==> src/rtl/hough_acc_scanner.sv <==
// Hough accumulator scanner: streams every (r, phi, cnt) bin at or above a vote threshold to the max finder.
// Optional read-and-clear of each bin is enabled by defining HOUGH_SCAN_CLEAR_EN.
module hough_acc_scanner #(
  parameter int MSB_PHI = 7,
  parameter int MSB_R   = 11,
  parameter int MSB_CNT = 15,
  parameter int PHI_NUM = 180,
  parameter int R_NUM   = 4096
) (
  input  logic                     clk,
  input  logic                     reset,
  input  logic                     start,
  input  logic [MSB_CNT:0]         cnt_min,
  output logic                     busy,
  output logic                     done,
  output logic [MSB_PHI+MSB_R+1:0] mem_addr,
  output logic                     mem_rd,
  input  logic [MSB_CNT:0]         mem_rdata,
  output logic                     mem_we,
  output logic [MSB_PHI+MSB_R+1:0] mem_waddr,
  output logic [MSB_R:0]           r_out,
  output logic [MSB_PHI:0]         phi_out,
  output logic [MSB_CNT:0]         cnt_out,
  output logic                     out_valid,
  input  logic                     out_ready,
  output logic [MSB_PHI+MSB_R+1:0] cand_num
);

  localparam int                 AW       = MSB_PHI + MSB_R + 2;
  localparam logic [MSB_R:0]     R_LAST   = (MSB_R + 1)'(R_NUM - 1);
  localparam logic [MSB_PHI:0]   PHI_LAST = (MSB_PHI + 1)'(PHI_NUM - 1);
  localparam logic [MSB_R:0]     R_ONE    = (MSB_R + 1)'(1);
  localparam logic [MSB_PHI:0]   PHI_ONE  = (MSB_PHI + 1)'(1);
  localparam logic [AW-1:0]      CAND_ONE = AW'(1);
  localparam logic [AW-1:0]      CAND_MAX = {AW{1'b1}};

  typedef enum logic [1:0] {
    S_IDLE  = 2'd0,
    S_SCAN  = 2'd1,
    S_DRAIN = 2'd2
  } state_e;

  state_e           state_q, state_d;
  logic [MSB_R:0]   r_idx_q, r_idx_d;
  logic [MSB_PHI:0] phi_idx_q, phi_idx_d;
  logic [MSB_CNT:0] cnt_min_q, cnt_min_d;
  logic [AW-1:0]    cand_q, cand_d;
  logic             done_q, done_d;
  logic             pend_q;
  logic [MSB_R:0]   pend_r_q;
  logic [MSB_PHI:0] pend_phi_q;
  logic [MSB_R:0]   fifo_r_q   [2];
  logic [MSB_PHI:0] fifo_phi_q [2];
  logic [MSB_CNT:0] fifo_cnt_q [2];
  logic             wr_ptr_q, rd_ptr_q;
  logic [1:0]       count_q, count_d;
  logic [1:0]       occ_left_s;
  logic             push_s, pop_s, issue_s, last_s;

  assign out_valid = (count_q != 2'd0);
  assign pop_s     = out_valid & out_ready;
  assign push_s    = pend_q & (mem_rdata >= cnt_min_q);
  assign last_s    = (phi_idx_q == PHI_LAST) && (r_idx_q == R_LAST);
  assign count_d   = count_q + {1'b0, push_s} - {1'b0, pop_s};

  // Occupancy is taken after this cycle's pop so a departing head frees its slot for a full-rate stream.
  assign occ_left_s = count_q - {1'b0, pop_s};
  assign issue_s    = (state_q == S_SCAN) && ((occ_left_s + {1'b0, pend_q}) < 2'd2);

  assign r_out   = fifo_r_q[rd_ptr_q];
  assign phi_out = fifo_phi_q[rd_ptr_q];
  assign cnt_out = fifo_cnt_q[rd_ptr_q];
  assign done     = done_q;
  assign cand_num = cand_q;

`ifdef HOUGH_SCAN_CLEAR_EN
  assign mem_we    = pend_q;
  assign mem_waddr = {pend_phi_q, pend_r_q};
`else
  assign mem_we    = 1'b0;
  assign mem_waddr = {AW{1'b0}};
`endif

  // FSM state register
  always_ff @(posedge clk or negedge reset) begin
    if (!reset) begin
      state_q <= S_IDLE;
    end else begin
      state_q <= state_d;
    end
  end

  // FSM next state; drain ends once nothing is in flight and the buffer will be empty
  always_comb begin
    state_d = state_q;
    case (state_q)
      S_IDLE: begin
        if (start) state_d = S_SCAN;
        else       state_d = S_IDLE;
      end
      S_SCAN: begin
        if (issue_s && last_s) state_d = S_DRAIN;
        else                   state_d = S_SCAN;
      end
      S_DRAIN: begin
        if (count_d == 2'd0) state_d = S_IDLE;
        else                 state_d = S_DRAIN;
      end
      default: state_d = S_IDLE;
    endcase
  end

  // FSM outputs
  always_comb begin
    mem_rd   = issue_s;
    mem_addr = {phi_idx_q, r_idx_q};
    busy     = (state_q != S_IDLE);
    if ((state_q == S_DRAIN) && (state_d == S_IDLE)) done_d = 1'b1;
    else                                             done_d = 1'b0;
  end

  // Scan index, threshold and candidate-count next state
  always_comb begin
    r_idx_d   = r_idx_q;
    phi_idx_d = phi_idx_q;
    cnt_min_d = cnt_min_q;
    cand_d    = cand_q;
    if ((state_q == S_IDLE) && start) begin
      r_idx_d   = {(MSB_R + 1){1'b0}};
      phi_idx_d = {(MSB_PHI + 1){1'b0}};
      cnt_min_d = cnt_min;
      cand_d    = {AW{1'b0}};
    end else begin
      if (issue_s) begin
        if (r_idx_q == R_LAST) begin
          r_idx_d   = {(MSB_R + 1){1'b0}};
          phi_idx_d = phi_idx_q + PHI_ONE;
        end else begin
          r_idx_d   = r_idx_q + R_ONE;
        end
      end else begin
        r_idx_d = r_idx_q;
      end
      if (pop_s && (cand_q != CAND_MAX)) cand_d = cand_q + CAND_ONE;
      else                               cand_d = cand_q;
    end
  end

  // Datapath registers: scan state, in-flight read tag and the two-entry candidate buffer
  always_ff @(posedge clk or negedge reset) begin
    if (!reset) begin
      r_idx_q    <= {(MSB_R + 1){1'b0}};
      phi_idx_q  <= {(MSB_PHI + 1){1'b0}};
      cnt_min_q  <= {(MSB_CNT + 1){1'b0}};
      cand_q     <= {AW{1'b0}};
      done_q     <= 1'b0;
      pend_q     <= 1'b0;
      pend_r_q   <= {(MSB_R + 1){1'b0}};
      pend_phi_q <= {(MSB_PHI + 1){1'b0}};
      wr_ptr_q   <= 1'b0;
      rd_ptr_q   <= 1'b0;
      count_q    <= 2'd0;
      for (int i = 0; i < 2; i++) begin
        fifo_r_q[i]   <= {(MSB_R + 1){1'b0}};
        fifo_phi_q[i] <= {(MSB_PHI + 1){1'b0}};
        fifo_cnt_q[i] <= {(MSB_CNT + 1){1'b0}};
      end
    end else begin
      r_idx_q   <= r_idx_d;
      phi_idx_q <= phi_idx_d;
      cnt_min_q <= cnt_min_d;
      cand_q    <= cand_d;
      done_q    <= done_d;
      pend_q    <= issue_s;
      count_q   <= count_d;
      if (issue_s) begin
        pend_r_q   <= r_idx_q;
        pend_phi_q <= phi_idx_q;
      end
      if (push_s) begin
        fifo_r_q[wr_ptr_q]   <= pend_r_q;
        fifo_phi_q[wr_ptr_q] <= pend_phi_q;
        fifo_cnt_q[wr_ptr_q] <= mem_rdata;
        wr_ptr_q             <= ~wr_ptr_q;
      end
      if (pop_s) rd_ptr_q <= ~rd_ptr_q;
    end
  end

endmodule
==> config.mk <==
export PLATFORM = ihp-sg13g2
export DESIGN_NAME = hough_acc_scanner
export DESIGN_NICKNAME = d
export VERILOG_FILES = /design/src/rtl/hough_acc_scanner.sv
export SDC_FILE = /design/constraint.sdc
export NUM_CORES = 1
export LEC_CHECK = 0
export BUFFER_PORTS_ARGS = -buffer_cell sg13g2_buf_4
export CORE_MARGIN = 24
export CORE_UTILIZATION = 60
export CTS_CLUSTER_DIAMETER = 150
export DETAILED_ROUTE_END_ITERATION = 7
export GPL_TIMING_DRIVEN = 0
export PLACE_DENSITY = 0.88
export SYNTH_ARGS = -nofsm -noshare
export SYNTH_HDL_FRONTEND = slang
export SYNTH_SLANG_ARGS = --single-unit
export TNS_END_PERCENT = 5
==> constraint.sdc <==
create_clock -name clk -period 2.7 [get_ports clk]
set_input_delay 0.405 -clock clk [delete_from_list [all_inputs] [get_ports clk]]
set_output_delay 0.405 -clock clk [all_outputs]
set_load 0.005 [all_outputs]
== Word-level counts from Yosys, hierarchy flattened ==
Index checks and enable logic that the tools add are counted.
Word-level totals
  bits in registers: 156
  latch bits: 0
  memory bits (writable): 0
  bits in read-only memories: 0
  output and inout port bits: 101
  memories: 0
Cells by class
  add/subtract/negate cells: 7
  multiply operators: 0
  divide/modulo/power cells: 0
  magnitude comparators: 5
  equal/unequal tests: 5
  shift operators: 0
  multiplexer cells: 31
  bitwise gates (word level): 6
  reductions and logical operators: 16
Operator list (number)
  2-to-1 mux 12 bit: 7
  2-to-1 mux 16 bit: 4
  2-to-1 mux 8 bit: 7
  2-to-1 mux 20 bit: 2
  bitwise mux 32 bit: 1
  bitwise mux 24 bit: 1
  adder 20 x 1 -> 20 bit, second input constant: 1
  != test 20 bit, second input constant: 1
  bitwise mux 16 bit: 1
  demux 16 bit (select 1 bit): 1
  greater-or-equal comparator 16 bit: 1
  adder 12 x 1 -> 12 bit, second input constant: 1
  demux 12 bit (select 1 bit): 1
  == test 12 bit, second input constant: 1
  nonzero test 2 bit: 5
  adder 8 x 1 -> 8 bit, second input constant: 1
  demux 8 bit (select 1 bit): 1
  == test 8 bit, second input constant: 1
  logical AND 1 bit: 7
  logical NOT 2 bit: 3
  one-hot mux 2 bit (3 select lines): 1
  adder 2 x 1 -> 2 bit: 2
  greater-or-equal comparator 2 bit, second input constant: 2
  2-to-1 mux 2 bit: 2
  other kinds (10): 15

== Logic depth before layout (Yosys ltp) ==
Gate-level depths: netlist of the first run.
  depth in word-level cells: 12
  gate-level depth with buffers: 10

== Worst setup path before layout of the first run ==
Ideal clock, no wire load.
  path type: input -> register
  from: in mem_rdata[15]
  to: reg fifo_cnt_q[0] (netlist bit)
  data arrival time: 1480 ps
  data required time: 2582 ps
  setup slack: 1102 ps
  stages: 10
  path buffers: 3
  cells stage by stage: xor2_1 nor3_2 and4_1 and3_1 a221oi_1 buf_4 nand2b_2 buf_8 buf_16 mux2_1
On the way
  cells in the longest elaborated chain, start to end: 2
Ends and longest elaborated chain
  start, declared: RTL line 18  | input logic [MSB_CNT:0] mem_rdata,
  greater-or-equal comparator 16 bit: RTL line 62  | assign push_s = pend_q & (mem_rdata >= cnt_min_q);
  AND 1 bit: RTL line 62
  end signal, assigned by index: RTL line 166  | fifo_cnt_q[i] <= {(MSB_CNT + 1){1'b0}};
  end signal, assigned by index: RTL line 183  | fifo_cnt_q[wr_ptr_q] <= mem_rdata;
  end, declared: RTL line 54  | logic [MSB_CNT:0] fifo_cnt_q [2];
Every way passes these cells.
A chain may end at the register's enable or synchronous reset.

== Worst setup path in the final report of the first run ==
  from: reg cnt_min_q[15]
  to: reg fifo_cnt_q[24] (netlist bit)
On the way
  cells in the longest elaborated chain, start to end: 2
Ends and longest elaborated chain
  start, declared: RTL line 46  | logic [MSB_CNT:0] cnt_min_q, cnt_min_d;
  start signal, assigned: RTL line 154  | cnt_min_q <= {(MSB_CNT + 1){1'b0}};
  start signal, assigned: RTL line 171  | cnt_min_q <= cnt_min_d;
  greater-or-equal comparator 16 bit: RTL line 62
  AND 1 bit: RTL line 62
Every way passes these cells.

==> impl_metrics.json, run 1 <==
{
  "critPathSlowestCell": "buf_1",
  "htree_levels": 5,
  "final_cell_mix": "dfrbpq_1 (156), mux2_1 (138), buf_4 (118)",
  "netlist_area_sq_um": 13200,
  "wl_microns": 26700,
  "violations": "fanout limit",
  "antenna_cells": 0,
  "num_io_pins": 137,
  "worstSetupPathType": "reg -> reg",
  "arrival_ns": 2.65,
  "finalPower_mw": 9.21,
  "r2r-end": "fifo_cnt_q[24]",
  "fin_ws_ns": 0.296,
  "io_buffers": 115,
  "rrSetupSlack_ns": 0.30,
  "yosysWarnings": 1,
  "seq_area_frac_synth_pct": 58.0,
  "cp.required_ns": 2.94,
  "netlist_instances": 589,
  "postCtsSetupRepairBufs": 0,
  "clk_path_buf_depth": 3,
  "cts_resized": 0,
  "grtUsageTotal_pct": 9.42,
  "hold_path_class": "in -> reg",
  "wl_per_cell_microns": 32.3,
  "antenna_found_initial": 0,
  "placed_area_sq_um": 15400,
  "slew_headroom_pct": 86.5,
  "fillers": 752,
  "synth_top_area_share_pct": 58.0,
  "clock.fmax_mhz": 416,
  "hold_start": "cnt_min[10]",
  "start_util_pct": 62.0,
  "timing_hold_violations_final": 0,
  "synth-seq-cells": 156,
  "routabilityCongestion": 0.556,
  "dieArea_sq_um": 38500,
  "reg2reg_from": "cnt_min_q[15]",
  "drv_fanout": 1,
  "tns_ns": 0,
  "grt_pass1_wl_microns": 41200,
  "dr_total_vias": 5082,
  "grt_pass1_vias": 5445,
  "period_needed_ns": 2.40,
  "vias_per_cell": 6.15,
  "clk_pin_slew_ns": 0.02,
  "numCtsBuffers": 49,
  "drive_gt1_share_pct": 22.9,
  "remaining_drc_errors": 0,
  "cts_tree": "done",
  "cts_root_buffer": "buf_8",
  "cpMostUsedCell": "buf_1",
  "min_to": "cnt_min_q[10]",
  "startpoint_type": "register",
  "tap_cells": 0,
  "yosysTopAreaCell": "dfrbpq_1",
  "cpPeakStageDelay_ns": 0.28,
  "final_common_cell": "dfrbpq_1",
  "clkLatencyLatePin_ns": 0.37,
  "synth.distinct_cells": 35,
  "leakagePower_nw": 434,
  "die_w_microns": 196,
  "clock-sinks": 156,
  "cp_cell_sequence": "xor2_1 -> nor3_2 -> and4_1 -> and3_1 -> a221oi_1 -> buf_4 -> buf_1 -> nor2_2 -> buf_8 -> buf_1 -> buf_8 -> buf_1 -> mux2_1",
  "min_period_over_period_pct": 89.0,
  "cp_max_fo": 8,
  "area_growth_pct": 28.1,
  "grt_max_degree": 17,
  "setup_viol": 0,
  "whs_path_depth": 3,
  "power_density_nw_per_um2": 545,
  "gr-total-overflow": 0,
  "peakVddDrop_mv": 5.85,
  "die_h_microns": 196,
  "cts_hold_buffers": 0,
  "critPathCaptureType": "register",
  "worstMarginPinSlew_ns": 0.339,
  "drt_first_pass_iters": 5,
  "slew_violations": 0,
  "status": "finished with violations",
  "drt_iter0_markers": 283,
  "rsz0062_at_grt": "false",
  "place_ws_ns": -0.0445,
  "nNetsFinal": 861,
  "synth_area_per_cell_sq_um": 22.4,
  "core_area_sq_um": 21200,
  "synth_area_leaders": "dfrbpq_1 (58%), mux2_1 (19%), xor2_1 (3.3%), nor2_1 (2.5%), xnor2_1 (2.1%)",
  "worst_r2r_path_depth": 13,
  "cap_violations": 0,
  "dp_hpwl_microns": 19800,
  "design_area_sq_um": 16900,
  "row_count": 38,
  "antenna_left": 0,
  "skew_ns": 0.0144
}
==> logic make-up after synthesis <==
group	count (synthesis)	share of synthesized area [%]
AO/OA/AOI/OAI	32	2.55
XOR/XNOR	49	5.40
buffers and inverters	69	5.32
flip-flops	156	58.0
multiplexers	138	19.0
other	1	0.0551
AND/OR/NAND/NOR	144	9.68
==> critical path, delay by kind of cell (launching register included) <==
kind | cells | cell delay [ns]
xor+xnor | 1 | 0.12
mux | 1 | 0.24
buf+inv | 6 | 1.08
simple gates | 4 | 0.56
flops | 1 | 0.20
compound gates | 1 | 0.09
==> power breakdown <==
part           switching [mW]  internal, mW
Sequential              0.300          4.02
Combinational           0.906          1.44
Clock                   0.781          1.76
==> Yosys cell counts <==
cell type,instances
a21o_1,4
a21oi_1,5
a221oi_1,5
a22oi_1,2
and2_1,4
and3_1,2
and3_2,1
and4_1,3
buf_1,36
buf_16,3
buf_2,1
buf_4,3
buf_8,6
dfrbpq_1,156
inv_1,20
mux2_1,138
nand2_1,29
nand2b_1,8
nand2b_2,1
nand3_1,15
nand3b_1,1
nand4_1,8
nor2_1,46
nor2_2,3
nor2b_1,6
nor2b_2,2
nor3_1,5
nor3_2,3
nor4_1,4
nor4_2,1
o21ai_1,16
or2_1,2
tielo,1
xnor2_1,19
xor2_1,30
==> state kept, by name, indices dropped and copies added (netlist names) <==
register	count
cnt_min_q	16
done	1
rd_ptr_q	1
pend_r_q	12
state_q	2
fifo_cnt_q	32
cand_num	20
pend_phi_q	8
fifo_r_q	24
pend_q	1
wr_ptr_q	1
phi_idx_q	8
r_idx_q	12
fifo_phi_q	16
count_q	2
==> layout make-up <==
class                      instances  area [sq um]  share of cell area [%]
tie                               21           152                   0.903
multi-input combinational        363          4830                    28.6
timing repair buffer             165          2030                    12.0
clock buffer                      49          1500                    8.91
sequential                       156          7640                    45.3
inverter                          20           109                   0.645
clock inverter                     4          21.8                   0.129
buffer                            49           591                    3.50
==> how the worst max path moves through the flow <==
stage / startpoint / to / slack, ns
finish: cnt_min_q[15] / fifo_cnt_q[24] / 0.30
CTS: cnt_min_q[2] / fifo_cnt_q[14] / 0.18
detailed placement: mem_rdata[2] / fifo_cnt_q[14] / -0.04
global route: cnt_min_q[2] / fifo_phi_q[7] / 0.12
global placement: mem_rdata[2] / fifo_r_q[6] / 0.84
floorplan: mem_rdata[15] / fifo_cnt_q[0] / 1.10
==> per-layer routing <==
| metal | vias to the layer above | track usage, % | wire, microns |
|---|---|---|---|
| Metal2 | 2398 | 24.8 | 14700 |
| Metal4 | 2 | 0 | 501 |
| Metal5 | - | 0 | 3 |
| Metal1 | 2588 | - | - |
| Metal3 | 94 | 14.1 | 11500 |
==> through the flow <==
stage               hold WS, ns  utilization (%)  std cells
floorplan                 0.272                -        609
global placement          0.286             70.6        724
detailed placement        0.297             72.3        774
CTS                       0.194             79.5        827
global route              0.179             79.5        827
finish                    0.211             79.5        827
Power figures use the tool's default switching activity.
==> run 2: changes to the inputs <==
- ABC_AREA: not set -> 1
- SLEW_MARGIN: not set -> 25
==> run 2 against run 1 <==
Net effect: the flow still finishes with violations (fanout limit); non-clock buffer count increased by 27; register-to-register slack got worse by 0.16 ns; global-route usage increased by 0.97 points; fmax decreased by 6.3%; combinational power decreased by 8%; power decreased by 3.5%; count of clock-buffer cells in the layout unchanged; worst setup slack got worse by 0.16 ns; cell count increased by 33%; highest routed layer is now Metal4.
==> impl_metrics.json, run 2 <==
{
  "status": "finished with violations",
  "violations": "fanout limit",
  "setup_viol": 0,
  "rsz0062_at_grt": "false",
  "clk_path_buf_depth": 3,
  "num_io_pins": 137,
  "core_area_sq_um": 22100,
  "drt_first_pass_iters": 5,
  "synth_most_common_cell": "dfrbpq_1",
  "startpoint_type": "register",
  "clkPwrFrac_pct": 28.5,
  "routabilityCongestion": 0.532,
  "power_density_nw_per_um2": 510,
  "final_util_pct": 78.7,
  "design_area_sq_um": 17400,
  "finalPower_mw": 8.89,
  "comb_power_share_pct": 24.4,
  "synth.distinct_cells": 29,
  "die_h_microns": 199,
  "min_period_over_period_pct": 95.1,
  "synth_top_area_share_pct": 56.2,
  "wl_microns": 31000,
  "dieArea_sq_um": 39400,
  "placed_area_sq_um": 15900,
  "placedCellCount": 1039,
  "arrival_ns": 2.82,
  "grt_pass1_wl_microns": 46200,
  "antenna_left": 0,
  "period_needed_ns": 2.57,
  "final_common_cell": "dfrbpq_1",
  "grt_max_degree": 17,
  "stdcell_count": 1096,
  "fin_hold_ws_ns": 0.206,
  "cp.required_ns": 2.95,
  "worstSetupPathType": "reg -> reg",
  "synth-seq-cells": 156,
  "hold_path_class": "in -> reg",
  "synth_flop_cell": "dfrbpq_1",
  "io_buffers": 115,
  "clock-sinks": 156,
  "gr-total-overflow": 0,
  "antenna_cells": 0,
  "nNetsFinal": 1130,
  "critPathCaptureType": "register",
  "drv_fanout": 1,
  "wl_per_cell_microns": 28.2,
  "largest_reg_flops": 32,
  "power.internal_mw": 6.71,
  "vias_per_cell": 5.90,
  "seq_area_frac_synth_pct": 56.2,
  "slew_violations": 0,
  "p_switching_mw": 2.18,
  "yosysTopAreaCell": "dfrbpq_1",
  "row_count": 39,
  "area_growth_pct": 28.2,
  "start_util_pct": 61.4,
  "swShare_pct": 24.5,
  "netlist_area_sq_um": 13600,
  "htree_levels": 5,
  "clkLatencyLatePin_ns": 0.37,
  "skew_ns": 0.00849,
  "seq_power_share_pct": 47.1,
  "cts_hold_buffers": 0,
  "synth_area_per_cell_sq_um": 16.2,
  "cp_max_fo": 8,
  "netlist_top_cells_count": "dfrbpq_1 (156), nand2_1 (146), inv_1 (103)",
  "antenna_found_initial": 0,
  "dr_total_vias": 6470,
  "final_cell_mix": "dfrbpq_1 (154), nand2_1 (146), buf_4 (117)",
  "synth_area_leaders": "dfrbpq_1 (56%), nand2_1 (7.8%), o21ai_1 (6.6%), mux2_1 (5.3%), inv_1 (4.1%)",
  "die_w_microns": 199,
  "tap_cells": 0,
  "cap_violations": 0,
  "clock.fmax_mhz": 390,
  "grt_pass1_vias": 6446,
  "yosysWarnings": 1,
  "drive_gt1_share_pct": 19.4,
  "clk_pin_slew_ns": 0.03,
  "cts_tree": "done",
  "drt_iter0_markers": 409,
  "dp_hpwl_microns": 23500,
  "grtUsageTotal_pct": 10.4,
  "worstMarginPinSlew_ns": 0.293,
  "cts_root_buffer": "buf_8",
  "remaining_drc_errors": 0,
  "top_register": "fifo_cnt_q",
  "leakagePower_nw": 444,
  "numCtsBuffers": 49,
  "netlist_instances": 841,
  "timing_hold_violations_final": 0,
  "slew_headroom_pct": 88.3,
  "peakVddDrop_mv": 10.0
}
-- run 2: changes by cell type after synthesis, moves of 5 or more --
cell	change
nand3_1	+14
o21ai_1	+83
nor2_1	+28
a221oi_1	-5
inv_1	+83
nor3_1	+33
xor2_1	-28
a21oi_1	+23
nand2_2	+27
nand2_1	+117
xnor2_1	-16
mux2_1	-98
buf_1	+14
-- run 2: worst max-delay path, stage by stage (launching register included) --
cell	delay, ns
dfrbpq_2	0.22
nand3_1	0.15
nor2b_2	0.11
nand2_2	0.07
nor2b_2	0.09
nand2_2	0.08
nor3_2	0.12
nand2_2	0.08
nor2b_2	0.08
nand2_2	0.08
nor3_2	0.13
nand3_1	0.17
nor3_2	0.18
nand3_1	0.11
buf_4	0.11
nand2_2	0.04
buf_8	0.07
buf_2	0.13
nand2_2	0.09
buf_8	0.10
buf_2	0.13
nand2_2	0.06
nand2_2	0.05
-- run 2: logic make-up (layout without fill, tap and decap cells) --
kind of cell | Yosys count | in the layout | share of synthesized area [%]
and+or+nand+nor | 343 | 343 | 20.8
xor gates and xnor gates | 5 | 5 | 0.534
muxes | 40 | 40 | 5.34
buffers and inverters | 163 | 398 | 8.16
AOI/OAI and AO/OA | 133 | 133 | 8.96
other | 1 | 21 | 0.0534
DFF | 156 | 156 | 56.2
-- run 2: what timing repair did --
item | in CTS | in global routing
setup buffers | 0 | 4
pin swaps | 1 | 3
setup endpoints to repair | 8 | 10
resized for setup | 2 | 3
-- run 2: layer usage --
layer	vias to the layer above	global-route usage, %	wire length (microns)
Metal5	-	0	0
Metal1	3300	-	-
Metal2	2993	26.9	16700
Metal3	177	15.8	13200
Metal4	0	0.102	1080
-- run 2: path summary, 6_finish.rpt --
check | from | end | slack (ns) | cells after the start
hold / removal | mem_rdata[5] | fifo_cnt_q[21] | 0.21 | 3
max in group asynchronous | reset | pend_r_q[5] | 1.54 | 5
min in group asynchronous | reset | cnt_min_q[9] | 0.64 | 3
hold reg to reg | pend_r_q[11] | fifo_r_q[23] | 0.29 | 2
setup reg to reg | cand_num[0] | cand_num[11] | 0.13 | 22
setup / recovery | cand_num[0] | cand_num[11] | 0.13 | 22
-- run 2: cell type report --
cell class / instances / area, sq um
flip-flops and latches: 156 / 7650
tie cells: 21 / 152
multi-input cells: 521 / 4840
inverters: 104 / 568
clock buffers: 49 / 1500
clock inverters: 4 / 21.8
fillers: 873 / 4710
repair buffers: 182 / 2160
plain buffers: 59 / 543
-- run 2: power by group through the flow --
stage	Sequential [mW]	Combinational, mW	Clock [mW]
finish	4.18	2.17	2.54
detailed placement	4.20	2.12	0
CTS	4.18	2.16	2.54
global placement	4.18	1.94	0
floorplan	4.13	1.11	0
global route	4.23	2.38	2.64
-- run 2: stage by stage --
stage / setup TNS (ns) / worst slack, ns
global route: 0 / 0.00365
finish: 0 / 0.134
global placement: 0 / 0.397
floorplan: 0 / 0.767
detailed placement: -0.00121 / -0.00121
CTS: 0 / 0.0477
